<file path="config.mk">
export PLATFORM = asap7
export DESIGN_NAME = us_burst_scheduler
export DESIGN_NICKNAME = d
export VERILOG_FILES = /design/src/rtl/us_burst_scheduler.sv
export SDC_FILE = /design/constraint.sdc
export NUM_CORES = 1
export LEC_CHECK = 0
export BUFFER_PORTS_ARGS = -buffer_cell BUFx2_ASAP7_75t_R
export CORE_MARGIN = 1
export CORE_UTILIZATION = 31
export CORNER = TC
export DETAILED_ROUTE_END_ITERATION = 12
export PLACE_DENSITY = 0.51
export SLEW_MARGIN = 30
export SYNTH_ARGS = -nofsm -noshare
export SYNTH_HDL_FRONTEND = slang
export SYNTH_SLANG_ARGS = --single-unit
</file>
<file path="constraint.sdc">
# times in ps, capacitances in fF
create_clock -name clock -period 930 [get_ports clock]
set_clock_uncertainty 10 [all_clocks]
set_input_delay 46.5 -clock clock [delete_from_list [all_inputs] [get_ports clock]]
set_output_delay 46.5 -clock clock [all_outputs]
set_load 5 [all_outputs]
</file>
<file path="src/rtl/us_burst_scheduler.sv">
// us_burst_scheduler: time-triggered ultrasonic burst sequencer.
// Software queues absolute RTC start times; each due head entry fires one us_enable burst.
module us_burst_scheduler #(
    parameter int          FIFO_DEPTH     = 4,
    parameter int          BURST_W        = 16,
    parameter logic [31:0] LATE_LIMIT_RST = 32'd500
) (
    input  logic        clock,
    input  logic        reset,
    input  logic [31:0] rtc_time,
    input  logic [15:0] avalon_slave_address,
    input  logic        avalon_slave_write,
    input  logic [31:0] avalon_slave_writedata,
    input  logic        avalon_slave_read,
    output logic [31:0] avalon_slave_readdata,
    output logic        avalon_slave_waitrequest,
    output logic        us_enable,
    output logic        fire_pulse,
    output logic        fifo_empty
);
    localparam int PTR_W = $clog2(FIFO_DEPTH);
    localparam int CNT_W = PTR_W + 1;

    typedef enum logic [1:0] {IDLE = 2'd0, ARMED = 2'd1, FIRE = 2'd2} state_t;

    state_t             state_q, state_d;
    logic               enable_q, enable_d;
    logic               overflow_q, overflow_d;
    logic [BURST_W-1:0] burst_len_q, burst_len_d;
    logic [BURST_W-1:0] burst_cnt_q, burst_cnt_d;
    logic [31:0]        late_limit_q, late_limit_d;
    logic [15:0]        miss_cnt_q, miss_cnt_d;
    logic [31:0]        last_fired_q, last_fired_d;
    logic [PTR_W-1:0]   wr_ptr_q, wr_ptr_d, rd_ptr_q, rd_ptr_d;
    logic [CNT_W-1:0]   count_q, count_d;
    logic               us_enable_q, us_enable_d;
    logic               fire_pulse_q, fire_pulse_d;
    logic               wait_q, wait_d;
    logic [31:0]        readdata_q, readdata_d;
    logic [31:0]        mem_q [FIFO_DEPTH];

    logic [7:0]  addr_sel;
    logic        wr_acc, wr_ctrl, flush, push_req, push_ok, en_next;
    logic        empty, full, due, late, pop, fire_start, miss, rd_load;
    logic [31:0] head, diff, rd_mux, cnt_ext;
    logic [1:0]  state_bits;
    logic        unused_bits;

    assign addr_sel                 = avalon_slave_address[15:8];
    assign avalon_slave_waitrequest = wait_q & avalon_slave_read;
    assign wr_acc   = avalon_slave_write & ~avalon_slave_waitrequest;
    assign wr_ctrl  = wr_acc && (addr_sel == 8'h00);
    assign flush    = wr_ctrl && avalon_slave_writedata[1];
    assign push_req = wr_acc && (addr_sel == 8'h01);
    assign en_next  = wr_ctrl ? avalon_slave_writedata[0] : enable_q;

    assign empty = (count_q == '0);
    assign full  = (count_q == CNT_W'(FIFO_DEPTH));
    assign head  = mem_q[rd_ptr_q];
    // Modular difference: bit 31 clear means the head time has been reached, across RTC wrap.
    assign diff  = rtc_time - head;
    assign due   = ~diff[31];
    assign late  = diff > late_limit_q;

    // The head is examined while waiting, and on the last cycle of a burst so bursts chain without a gap.
    assign pop        = en_next && !flush && !empty && due &&
                        ((state_q != FIRE) || (burst_cnt_q == BURST_W'(1)));
    assign fire_start = pop && !late;
    assign miss       = pop && late;
    assign push_ok    = push_req && !flush && (!full || pop);
    assign rd_load    = avalon_slave_read & wait_q;

    assign cnt_ext     = 32'(count_q);
    assign state_bits  = state_q;
    assign unused_bits = ^{avalon_slave_address[7:0], cnt_ext[31:4]};

    always_comb begin
        rd_mux = 32'hDEADBEEF;
        case (addr_sel)
            8'h00: rd_mux = {23'b0, overflow_q, cnt_ext[3:0], state_bits, enable_q, 1'b0};
            8'h01: rd_mux = last_fired_q;
            8'h02: rd_mux = 32'(burst_len_q);
            8'h03: rd_mux = {16'b0, miss_cnt_q};
            8'h04: rd_mux = late_limit_q;
            default: rd_mux = 32'hDEADBEEF;
        endcase
    end

    always_comb begin
        // NOTE: every _d starts from its _q so no branch can leave a latch behind.
        state_d      = state_q;
        enable_d     = en_next;
        overflow_d   = overflow_q;
        burst_len_d  = burst_len_q;
        burst_cnt_d  = burst_cnt_q;
        late_limit_d = late_limit_q;
        miss_cnt_d   = miss_cnt_q;
        last_fired_d = last_fired_q;
        wr_ptr_d     = wr_ptr_q;
        rd_ptr_d     = rd_ptr_q;
        count_d      = count_q;
        us_enable_d  = 1'b0;
        fire_pulse_d = 1'b0;
        wait_d       = ~rd_load;
        readdata_d   = rd_load ? rd_mux : readdata_q;

        if (wr_ctrl && avalon_slave_writedata[2]) overflow_d = 1'b0;
        if (push_req && !flush && full && !pop)   overflow_d = 1'b1;
        if (wr_acc && (addr_sel == 8'h02)) burst_len_d  = avalon_slave_writedata[BURST_W-1:0];
        if (wr_acc && (addr_sel == 8'h04)) late_limit_d = avalon_slave_writedata;
        if (miss && (miss_cnt_q != 16'hFFFF)) miss_cnt_d = miss_cnt_q + 16'd1;
        if (wr_acc && (addr_sel == 8'h03)) miss_cnt_d = '0;

        if (flush) begin
            wr_ptr_d = '0;
            rd_ptr_d = '0;
            count_d  = '0;
        end else begin
            if (push_ok) wr_ptr_d = wr_ptr_q + PTR_W'(1);
            if (pop)     rd_ptr_d = rd_ptr_q + PTR_W'(1);
            count_d = count_q + CNT_W'(push_ok) - CNT_W'(pop);
        end

        if (!en_next || flush) begin
            state_d = IDLE;
        end else if (fire_start) begin
            state_d      = FIRE;
            burst_cnt_d  = (burst_len_q == '0) ? BURST_W'(1) : burst_len_q;
            us_enable_d  = 1'b1;
            fire_pulse_d = 1'b1;
            last_fired_d = rtc_time;
        end else if ((state_q == FIRE) && (burst_cnt_q != BURST_W'(1))) begin
            burst_cnt_d = burst_cnt_q - BURST_W'(1);
            us_enable_d = 1'b1;
        end else begin
            state_d = (count_d != '0) ? ARMED : IDLE;
        end
    end

    always_ff @(posedge clock or posedge reset) begin
        // NOTE: non-blocking assignments so every flop samples the pre-edge values.
        if (reset) begin
            state_q      <= IDLE;
            enable_q     <= 1'b0;
            overflow_q   <= 1'b0;
            burst_len_q  <= BURST_W'(1);
            burst_cnt_q  <= '0;
            late_limit_q <= LATE_LIMIT_RST;
            miss_cnt_q   <= '0;
            last_fired_q <= '0;
            wr_ptr_q     <= '0;
            rd_ptr_q     <= '0;
            count_q      <= '0;
            us_enable_q  <= 1'b0;
            fire_pulse_q <= 1'b0;
            wait_q       <= 1'b1;
            readdata_q   <= '0;
        end else begin
            state_q      <= state_d;
            enable_q     <= enable_d;
            overflow_q   <= overflow_d;
            burst_len_q  <= burst_len_d;
            burst_cnt_q  <= burst_cnt_d;
            late_limit_q <= late_limit_d;
            miss_cnt_q   <= miss_cnt_d;
            last_fired_q <= last_fired_d;
            wr_ptr_q     <= wr_ptr_d;
            rd_ptr_q     <= rd_ptr_d;
            count_q      <= count_d;
            us_enable_q  <= us_enable_d;
            fire_pulse_q <= fire_pulse_d;
            wait_q       <= wait_d;
            readdata_q   <= readdata_d;
        end
    end

    // NOTE: queue storage has no reset; entries are only read while count_q says they are valid.
    always_ff @(posedge clock) begin
        if (push_ok) mem_q[wr_ptr_q] <= avalon_slave_writedata;
    end

    assign us_enable             = us_enable_q;
    assign fire_pulse            = fire_pulse_q;
    assign fifo_empty            = empty;
    assign avalon_slave_readdata = readdata_q;

endmodule

</file>
==> results of run 1 <==
cells by family (layout without fill, tap and decap cells):
family	Yosys count	after routing	share of synthesized area, %
buffers and inverters	274	470	6.03
xor gates and xnor gates	92	92	5.73
other	1	158	0.0169
AOI/OAI and AO/OA	641	641	29.5
and+or+nand+nor	567	567	20.0
adders and majority gates	20	20	1.04
DFF	286	286	37.7
stage by stage:
step | total power (W) | worst slack [ps] | utilization [%] | hold slack [ps]
after floorplan | 0.00148 | 134 | - | 40.6
after global placement | 0.00159 | 58.5 | 33.5 | 41.8
after detailed placement | 0.00160 | 55.4 | 33.5 | 43.0
after CTS | 0.00190 | 45.5 | 35.6 | 0.114
after global routing | 0.00196 | 7.74 | 35.6 | 0.660
final | 0.00189 | 28.9 | 35.6 | 3.69
worst max-delay path, stage by stage (launching register included):
cell	delay [ps]
DFFASRHQNx1	103
BUFx10	51
BUFx3	47
NAND2x1	12
OA211x2	47
OR3x1	43
AOI22x1	40
AND5x1	50
AOI22x1	16
OA211x2	41
OA21x2	28
OA21x2	25
XOR2x2	38
OA222x2	36
AND4x2	44
AND4x1	39
AOI21x1	20
BUFx6f	46
NAND2x1	53
OA211x2	38
power by group:
group | switching [W] | leakage (nW) | internal, W | total, W
logic | 0.000590 | 175 | 0.000535 | 0.00113
clock network | 0.000143 | 11.2 | 0.000151 | 0.000294
registers | 0.0000443 | 58.0 | 0.000425 | 0.000470
layer usage:
| metal | routed length, µm | GRT usage [%] |
|---|---|---|
| M7 | 0 | 0 |
| M6 | 0 | 0 |
| M5 | 145 | 1.39 |
| M4 | 466 | 1.42 |
| M3 | 3030 | 15.6 |
| M2 | 2920 | 20.9 |
Yosys cell counts (53+ instances only):
cell type    count  area share [%]
OA21x2         185             7.3
NAND2x1        166             5.6
INVx1          165             2.8
DFFASRHQNx1    158              23
DFFHQNx1       128              14
AO21x1         127             4.3
NOR2x1          97             3.3
BUFx2           96             2.7
AND2x2          75             2.5
OA211x2         73             3.3
AOI21x1         72             3.3
OR3x1           71             2.4
XNOR2x2         58             3.6
OR2x2           53             1.8
state kept, by name, summed over array words and instances (netlist names):
name,flops
last_fired_q,32
burst_len_q,16
rd_ptr_q,2
mem_q,128
wait_q,1
miss_cnt_q,16
fire_pulse,1
us_enable,1
late_limit_q,32
burst_cnt_q,16
avalon_slave_readdata,32
overflow_q,1
enable_q,1
count_q,3
wr_ptr_q,2
state_bits,2
final timing paths:
kind,from,endpoint,cells after the start
max,rd_ptr_q[1],miss_cnt_q[9],19
min,rtc_time[11],last_fired_q[11],4
max reg2reg,rd_ptr_q[1],miss_cnt_q[9],19
min reg2reg,mem_q[3][2],mem_q[3][2],1
max in group asynchronous,reset,late_limit_q[2],5
min in group asynchronous,reset,avalon_slave_readdata[26],4
area by class of cell:
type	instances	area (µm²)
tie	158	6.91
tap	266	7.76
inverter	166	7.33
multi-input combinational	1320	145
clock buffer	24	6.43
sequential	286	97.2
fill	3967	530
timing repair buffer	271	21.0
clock inverter	9	1.36
==> results by group, run 1 <==
Status
  • Status: completed

Power
  • Lkg Pwr: 244 nW
  • Power Density: 6440 nW/µm²
  • Peak supply drop: 2.10 mV

Worst setup path
  • CP Launch Type: flip-flop
  • Worst endpoint required time: 990 ps
  • Crit. End Element: flip-flop
  • Crit-path max FO: 69
  • Reg2reg setup slack: 29 ps
  • Setup Crit Path Kind: flip-flop to flip-flop
  • CP arrival: 961 ps

GRT
  • First-pass GRT wire length: 9710 µm
  • Number of global-route vias before repair: 16.6k
  • Total GRT Usage: 8.06%
  • Largest net degree at the start of global routing: 94
  • GR Overflow Total: 0

Placed design
  • Placed cell area: 276 µm²
  • Gp weighted congestion: 0.573
  • Detailed Place HPWL: 4870 µm
  • Placed cells: 2338
  • Port buffer count: 111

Clock tree
  • CTS Hold Buffers Added: 129
  • CTS Buf Count: 19
  • CTS max path bufs: 3
  • TritonCTS clock tree: built
  • CTS root buf: BUFx8
  • Clock Sinks: 286
  • Clock Latency Late Sink: 91 ps
  • CTS clk-pin slew, worst paths: 17 ps
  • Post-CTS Resized: 0
  • Post CTS Setup Buffer Count: 0
  • H-tree depth: 1

Drt
  • Drt drc: 0
  • WL/cell: 2.62 µm
  • Detailed Routing Iterations Pass 1: 4
  • DRT iter0 DRCs: 340
  • Vias per cell: 7.53
  • Post-Route WL: 6560 µm
  • Vias: 18.8k
  • Post-route ant nets: 0

STA
  • Period minus WS final: 901 ps
  • Final Hold Violating Endpoints: 0
  • Setup TNS Final: 0 ps
  • Worst slew margin: 35.3%
  • RSZ-0062 raised after global routing: false
  • Max Slew Vio Count: 0
  • Tcrit/Tclk final: 96.9%
  • Measured slew at the worst slew-check pin: 207 ps
  • Max Clk Rate: 1110 MHz
  • Setup violators final: 0

Synth
  • Mapped Cells: 1881
  • Yosys cell types: 48
  • Avg Cell Area, Syn: 0.137 µm²
  • Yosys warns: 1
  • Cell Area, Synth: 258 µm²
  • Synthesis-stage register bit count: 286
  • Dominant synthesized flop cell: DFFASRHQNx1
  • Sequential fraction of the synthesis area: 37.7%
  • FFs w/ async S/R, synth: 55.2%

Layout
  • Most frequent cells in the layout: 243 x BUFx2, 185 x OA21x2, 166 x NAND2x1
  • Diodes inserted: 0
  • Commonest non-fill, non-tap cell in the layout: BUFx2
  • Share of layout cells above drive strength 1: 39.3%
  • Final #Nets: 2307
  • Non-filler cells, final: 2500
  • Layout area overhead: 13.6%
  • Final Cell Area: 293 µm²

Job
  • Max cap viols: 0

Die
  • Die height: 30.9 µm
  • Die width: 30.9 µm
  • Row count: 106
  • Initial core utilization: 31.3%
  • Core area: 824 µm²
  • IO Pins: 120
  • Die area: 952 µm²

Hold path
  • Tightest Hold Check Type: input port to flip-flop
No activity file was read; power rests on OpenSTA's default activity.
==> run 2, diff against run 1 <==
--- a/config.mk
+++ b/config.mk
@@ -7,10 +7,11 @@
 export LEC_CHECK = 0
 export BUFFER_PORTS_ARGS = -buffer_cell BUFx2_ASAP7_75t_R
 export CORE_MARGIN = 1
-export CORE_UTILIZATION = 31
+export CORE_UTILIZATION = 40
 export CORNER = TC
+export CTS_CLUSTER_DIAMETER = 8
 export DETAILED_ROUTE_END_ITERATION = 12
-export PLACE_DENSITY = 0.51
+export PLACE_DENSITY = 0.61
 export SLEW_MARGIN = 30
 export SYNTH_ARGS = -nofsm -noshare
 export SYNTH_HDL_FRONTEND = slang
==> results by group, run 2 (synthesis gave the netlist of run 1 again) <==
Worst setup path
  • Setup crit start: rd_ptr_q[0]
  • Crit-path max FO: 69
  • CP arrival: 963 ps
  • Worst setup path end: miss_cnt_q[11]
  • Setup Crit Path Kind: flip-flop to flip-flop
  • Reg2Reg Capture Point: miss_cnt_q[11]
  • Crit. End Element: flip-flop
  • CP Launch Type: flip-flop
  • Depth of the most critical reg-to-reg path: 21
  • FF-to-FF Start: rd_ptr_q[0]
  • Reg2reg setup slack: 31 ps
  • Worst endpoint required time: 994 ps

Power
  • Peak supply drop: 3.31 mV
  • Power Density: 6660 nW/µm²
  • Lkg Pwr: 252 nW

GRT
  • Number of global-route vias before repair: 17.1k
  • Grt M4 use: 1.64%
  • Largest net degree at the start of global routing: 92
  • M3 usage: 18.7%
  • GR Overflow Total: 0
  • GRT M2 Usage: 25.0%
  • GR peak layer: M2
  • First-pass GRT wire length: 9450 µm
  • Total GRT Usage: 9.70%

Drt
  • Post-Route WL: 6210 µm
  • DRT iter0 DRCs: 446
  • M4 WL post-DR: 526 µm
  • Vias per cell: 7.64
  • Detailed Routing Iterations Pass 1: 6
  • Drt drc: 0
  • M3 wire length: 2900 µm
  • Wire length on M2: 2610 µm
  • Post-route ant nets: 0
  • WL/cell: 2.49 µm
  • Vias: 19.1k

STA
  • Measured slew at the worst slew-check pin: 209 ps
  • Final Hold Violating Endpoints: 0
  • Setup violators final: 0
  • Tcrit/Tclk final: 96.7%
  • Worst slew margin: 34.5%
  • Max Slew Vio Count: 0
  • RSZ-0062 raised after global routing: false
  • Setup TNS Final: 0 ps
  • Period minus WS final: 899 ps
  • Final worst slack: 31.1 ps
  • Max Clk Rate: 1110 MHz

Clock tree
  • Clock Latency Late Sink: 97 ps
  • TritonCTS clock tree: built
  • CTS max path bufs: 3
  • CTS root buf: BUFx8
  • CTS clk-pin slew, worst paths: 16 ps
  • CTS Buf Count: 25
  • H-tree depth: 1
  • Clock Sinks: 286

Layout
  • Commonest non-fill, non-tap cell in the layout: BUFx2
  • Diodes inserted: 0
  • Multi-input gate area: 145 µm²
  • Share of layout cells above drive strength 1: 40.0%
  • FF+latch area: 97.2 µm²
  • Non-filler cells, final: 2494
  • FILL cells: 3197
  • Final #Nets: 2328
  • Max reg flops: 128
  • Reg with most FFs: mem_q
  • Layout area overhead: 16.2%
  • Final Cell Area: 300 µm²
  • Finished Core Util: 47.1%
  • Most frequent cells in the layout: 260 x BUFx2, 185 x OA21x2, 166 x NAND2x1

Die
  • IO Pins: 120
  • Row count: 93
  • Die height: 27.4 µm
  • Die width: 27.4 µm
  • Die area: 751 µm²
  • Core area: 637 µm²
  • Initial core utilization: 40.5%

Placed design
  • Placed cell area: 274 µm²
  • Gp weighted congestion: 0.616
  • Placed cells: 2298
  • Post-place setup slack: 38.4 ps
  • Port buffer count: 111
  • Detailed Place HPWL: 4510 µm

Job
  • Max cap viols: 0

Hold path
  • Tightest Hold Check Type: input port to flip-flop

Status
  • Status: completed
## run 2: changes by cell type in the layout (fill, tap and decap cells not counted), moves of 3 or more
cell     change
BUFx3        -3
BUFx2       +17
BUFx24       +4
BUFx16f      +6
## run 2: how the worst min path moves through the flow
stage                                from          endpoint  slack [ps]  cells past startpoint
5_1_grt         avalon_slave_writedata[4]       mem_q[2][4]           2                      4
3_5_place_dp                  mem_q[3][2]       mem_q[3][2]          42                      1
4_1_cts        avalon_slave_writedata[22]      mem_q[1][22]        0.08                      4
6_report                     rtc_time[13]  last_fired_q[13]           5                      4
3_3_place_gp                  mem_q[3][2]       mem_q[3][2]          42                      1
2_1_floorplan                 mem_q[3][2]       mem_q[3][2]          41                      1
## run 2: critical path, stage by stage, from the launching register on
cell and delay, ps:
DFFASRHQNx1 90, INVx1 44, OA211x2 57, OAI21x1 23, INVx1 21, FAx1 49, AND2x2 35, AOI221x1 20
OA31x2 34, OA31x2 31, OA21x2 34, OA211x2 40, OA31x2 27, XNOR2x2 30, XNOR2x2 29, AND5x1 45
AND4x2 45, AND4x1 39, AOI21x1 20, BUFx6f 47, NAND2x1 51, OA211x2 37
## run 2: repair_timing
item / CTS / global route
setup buffers: 0 / 1
hold buffers: 147 / 1
endpoints found under the setup margin: 0 / 15
endpoints found under the hold margin: 277 / 31
resized for setup: 0 / 0
## run 2: cell type report
class                   instances  share of cell area, %
clock inverters                15                   1.54
inverters                     166                   2.44
repair buffers                286                   7.51
clock buffers                  30                   3.06
multi-input cells            1320                   48.5
flip-flops and latches        286                   32.4
well taps                     233                   2.27
tie cells                     158                   2.30
## run 2: per-layer routing
metal  up-vias  part of all wire, %
M1        7132                    -
M2       10801                   42
M3         981                   47
M4         144                  8.5
M5           0                  2.9
M6           0                    0
M7           -                    0
## run 2: stage by stage
step	hold WS [ps]	power (W)
CTS	0.0804	0.00199
global route	1.67	0.00206
detailed placement	42.4	0.00158
floorplan	40.6	0.00148
finish	4.76	0.00200
global placement	41.8	0.00157
## run 2: power by group
group	leakage [nW]	internal (W)	switching (W)	total [W]
clock	17.8	0.000227	0.000177	0.000404
sequential	58.0	0.000425	0.0000409	0.000466
combinational	176	0.000538	0.000589	0.00113
total	252	0.00119	0.000807	0.00200
==> run 3, diff against run 2 <==
--- a/config.mk
+++ b/config.mk
@@ -5,13 +5,13 @@
 export SDC_FILE = /design/constraint.sdc
 export NUM_CORES = 1
 export LEC_CHECK = 0
-export BUFFER_PORTS_ARGS = -buffer_cell BUFx2_ASAP7_75t_R
 export CORE_MARGIN = 1
 export CORE_UTILIZATION = 40
 export CORNER = TC
 export CTS_CLUSTER_DIAMETER = 8
 export DETAILED_ROUTE_END_ITERATION = 12
-export PLACE_DENSITY = 0.61
+export DONT_BUFFER_PORTS = 1
+export PLACE_DENSITY = 0.6
 export SLEW_MARGIN = 30
 export SYNTH_ARGS = -nofsm -noshare
 export SYNTH_HDL_FRONTEND = slang
==> results by group, run 3 (synthesis gave the netlist of run 1 again) <==
Layout
  • Share of layout cells above drive strength 1: 40.7%
  • Most frequent cells in the layout: 283 x BUFx2, 185 x OA21x2, 166 x NAND2x1
  • Non-filler cells, final: 2520
  • Reg with most FFs: mem_q
  • Final #Nets: 2353
  • Diodes inserted: 0
  • Max reg flops: 128
  • Layout area overhead: 16.3%
  • Final Cell Area: 300 µm²
  • Commonest non-fill, non-tap cell in the layout: BUFx2

Clock tree
  • H-tree depth: 1
  • CTS Buf Count: 27
  • CTS clk-pin slew, worst paths: 14 ps
  • Clock Sinks: 286
  • CTS root buf: BUFx8
  • Clock Latency Late Sink: 99 ps
  • CTS max path bufs: 3
  • TritonCTS clock tree: built

Power
  • Net Sw Frac: 39.9%
  • Psw: 0.000808 W
  • Logic gate share of total power: 57.9%
  • Total power: 0.00203 W
  • Flop pwr share: 23.1%
  • Internal power: 0.00122 W
  • Lkg Pwr: 254 nW
  • Clock network power share: 19.0%
  • Peak supply drop: 3.29 mV
  • Power Density: 6750 nW/µm²

Die
  • Initial core utilization: 40.5%
  • Die area: 751 µm²
  • Row count: 93
  • IO Pins: 120
  • Die width: 27.4 µm
  • Core area: 637 µm²
  • Die height: 27.4 µm

Worst setup path
  • Worst endpoint required time: 994 ps
  • Setup Crit Path Kind: flip-flop to flip-flop
  • Delay-heaviest family, CP: compound AO/OA/AOI/OAI gates
  • Critical Path, Cell by Cell: BUFx3 > NAND2x1 > OA211x2 > OAI21x1 > INVx1 > FAx1 > AND2x2 > AOI221x1 > OA31x2 > OA31x2 > OA21x2 > OA211x2 > OA31x2 > XNOR2x2 > XNOR2x2 > AND5x1 > AND4x2 > AOI221x1 > AOI21x1 > BUFx6f > OR3x1 > BUFx2 > OA21x2 > BUFx2
  • CP bufs+invs: 5
  • CP arrival: 939 ps
  • Max stage delay cell, worst path: DFFASRHQNx1
  • CP Launch Type: flip-flop
  • CP max stage delay: 69 ps
  • Crit. End Element: flip-flop
  • Crit-path max FO: 69
  • CP dominant cell by count: OA31x2

Placed design
  • Placed cell area: 266 µm²
  • Placed cells: 2187
  • Gp weighted congestion: 0.617
  • Port buffer count: 0
  • Detailed Place HPWL: 4440 µm

STA
  • Final Hold Violating Endpoints: 0
  • Max Clk Rate: 1140 MHz
  • Measured slew at the worst slew-check pin: 205 ps
  • Setup TNS Final: 0 ps
  • Period minus WS final: 875 ps
  • RSZ-0062 raised after global routing: false
  • Setup violators final: 0
  • Tcrit/Tclk final: 94.0%
  • Max Slew Vio Count: 0
  • Worst slew margin: 35.9%

Drt
  • Post-Route WL: 6330 µm
  • Drt drc: 0
  • WL/cell: 2.51 µm
  • Vias per cell: 7.62
  • Detailed Routing Iterations Pass 1: 4
  • Post-route ant nets: 0
  • Vias: 19.2k
  • DRT iter0 DRCs: 536

GRT
  • Total GRT Usage: 9.95%
  • Largest net degree at the start of global routing: 85
  • Number of global-route vias before repair: 17.4k
  • First-pass GRT wire length: 9660 µm
  • GR Overflow Total: 0

Job
  • Max cap viols: 0

Hold path
  • Tightest Hold Check Type: input port to flip-flop

Status
  • Status: completed
run 3: cell types whose count changed in the layout (fill, tap and decap cells not counted), moves of 3 or more:
cell / previous run / this run
BUFx16f: 22 / 25
INVx3: 1 / 5
BUFx2: 260 / 283
BUFx24: 5 / 2
run 3: cell type report:
class	instances	area [µm²]
Tap cell	233	6.79
Tie cell	158	6.91
Inverter	166	7.33
Fill cell	3209	337
Multi-Input combinational cell	1320	145
Clock inverter	15	3.37
Clock buffer	33	9.16
Timing Repair Buffer	309	24.1
Sequential cell	286	97.2
run 3: worst reg2reg max path: cells and delay by family (launching register included):
kind | cells | stage delay, ps
buffers and inverters | 5 | 148
and+or+nand+nor | 5 | 185
AOI/OAI and AO/OA | 11 | 335
adders and majority gates | 1 | 47
xor gates and xnor gates | 2 | 59
DFF | 1 | 69
run 3: stage by stage:
step	hold slack [ps]	setup slack, ps	utilization (%)
6_report	3.30	55.4	47.1
5_1_grt	1.90	34.5	47.1
4_1_cts	0.0143	25.4	47.0
3_5_place_dp	41.0	43.6	41.8
3_3_place_gp	39.2	51.1	41.8
2_1_floorplan	40.6	134	-
run 3: timing repair:
action,CTS,global route
hold buffers,281,0
setup buffers,0,2
endpoints found under the hold margin,271,0
resized for setup,0,0
setup endpoints to repair,0,26
run 3: final timing paths:
| kind | start | to | slack [ps] | cells after the start |
|---|---|---|---|---|
| max | rd_ptr_q[1] | last_fired_q[29] | 55 | 24 |
| max in group asynchronous | reset | wait_q | 789 | 5 |
| min reg2reg | avalon_slave_readdata[19] | avalon_slave_readdata[19] | 47 | 1 |
| max reg2reg | rd_ptr_q[1] | last_fired_q[29] | 55 | 24 |
| min in group asynchronous | reset | burst_len_q[7] | 5 | 5 |
| min | avalon_slave_read | wait_q | 3 | 3 |
run 3: power by group through the flow:
stage                     Combinational (W)  Sequential (W)  Clock (W)
after floorplan                     0.00101        0.000468          0
after global placement              0.00108        0.000478          0
after detailed placement            0.00109        0.000479          0
after CTS                           0.00116        0.000470   0.000390
after global routing                0.00122        0.000470   0.000402
final                               0.00117        0.000467   0.000385
run 3: routing by layer:
metal	wire, µm	global-route usage (%)	vias up
M1	-	-	7183
M2	2640	25.7	10868
M3	2930	19.2	1024
M4	572	1.72	137
M5	193	2.02	0
M6	0	0	0
M7	0	0	-
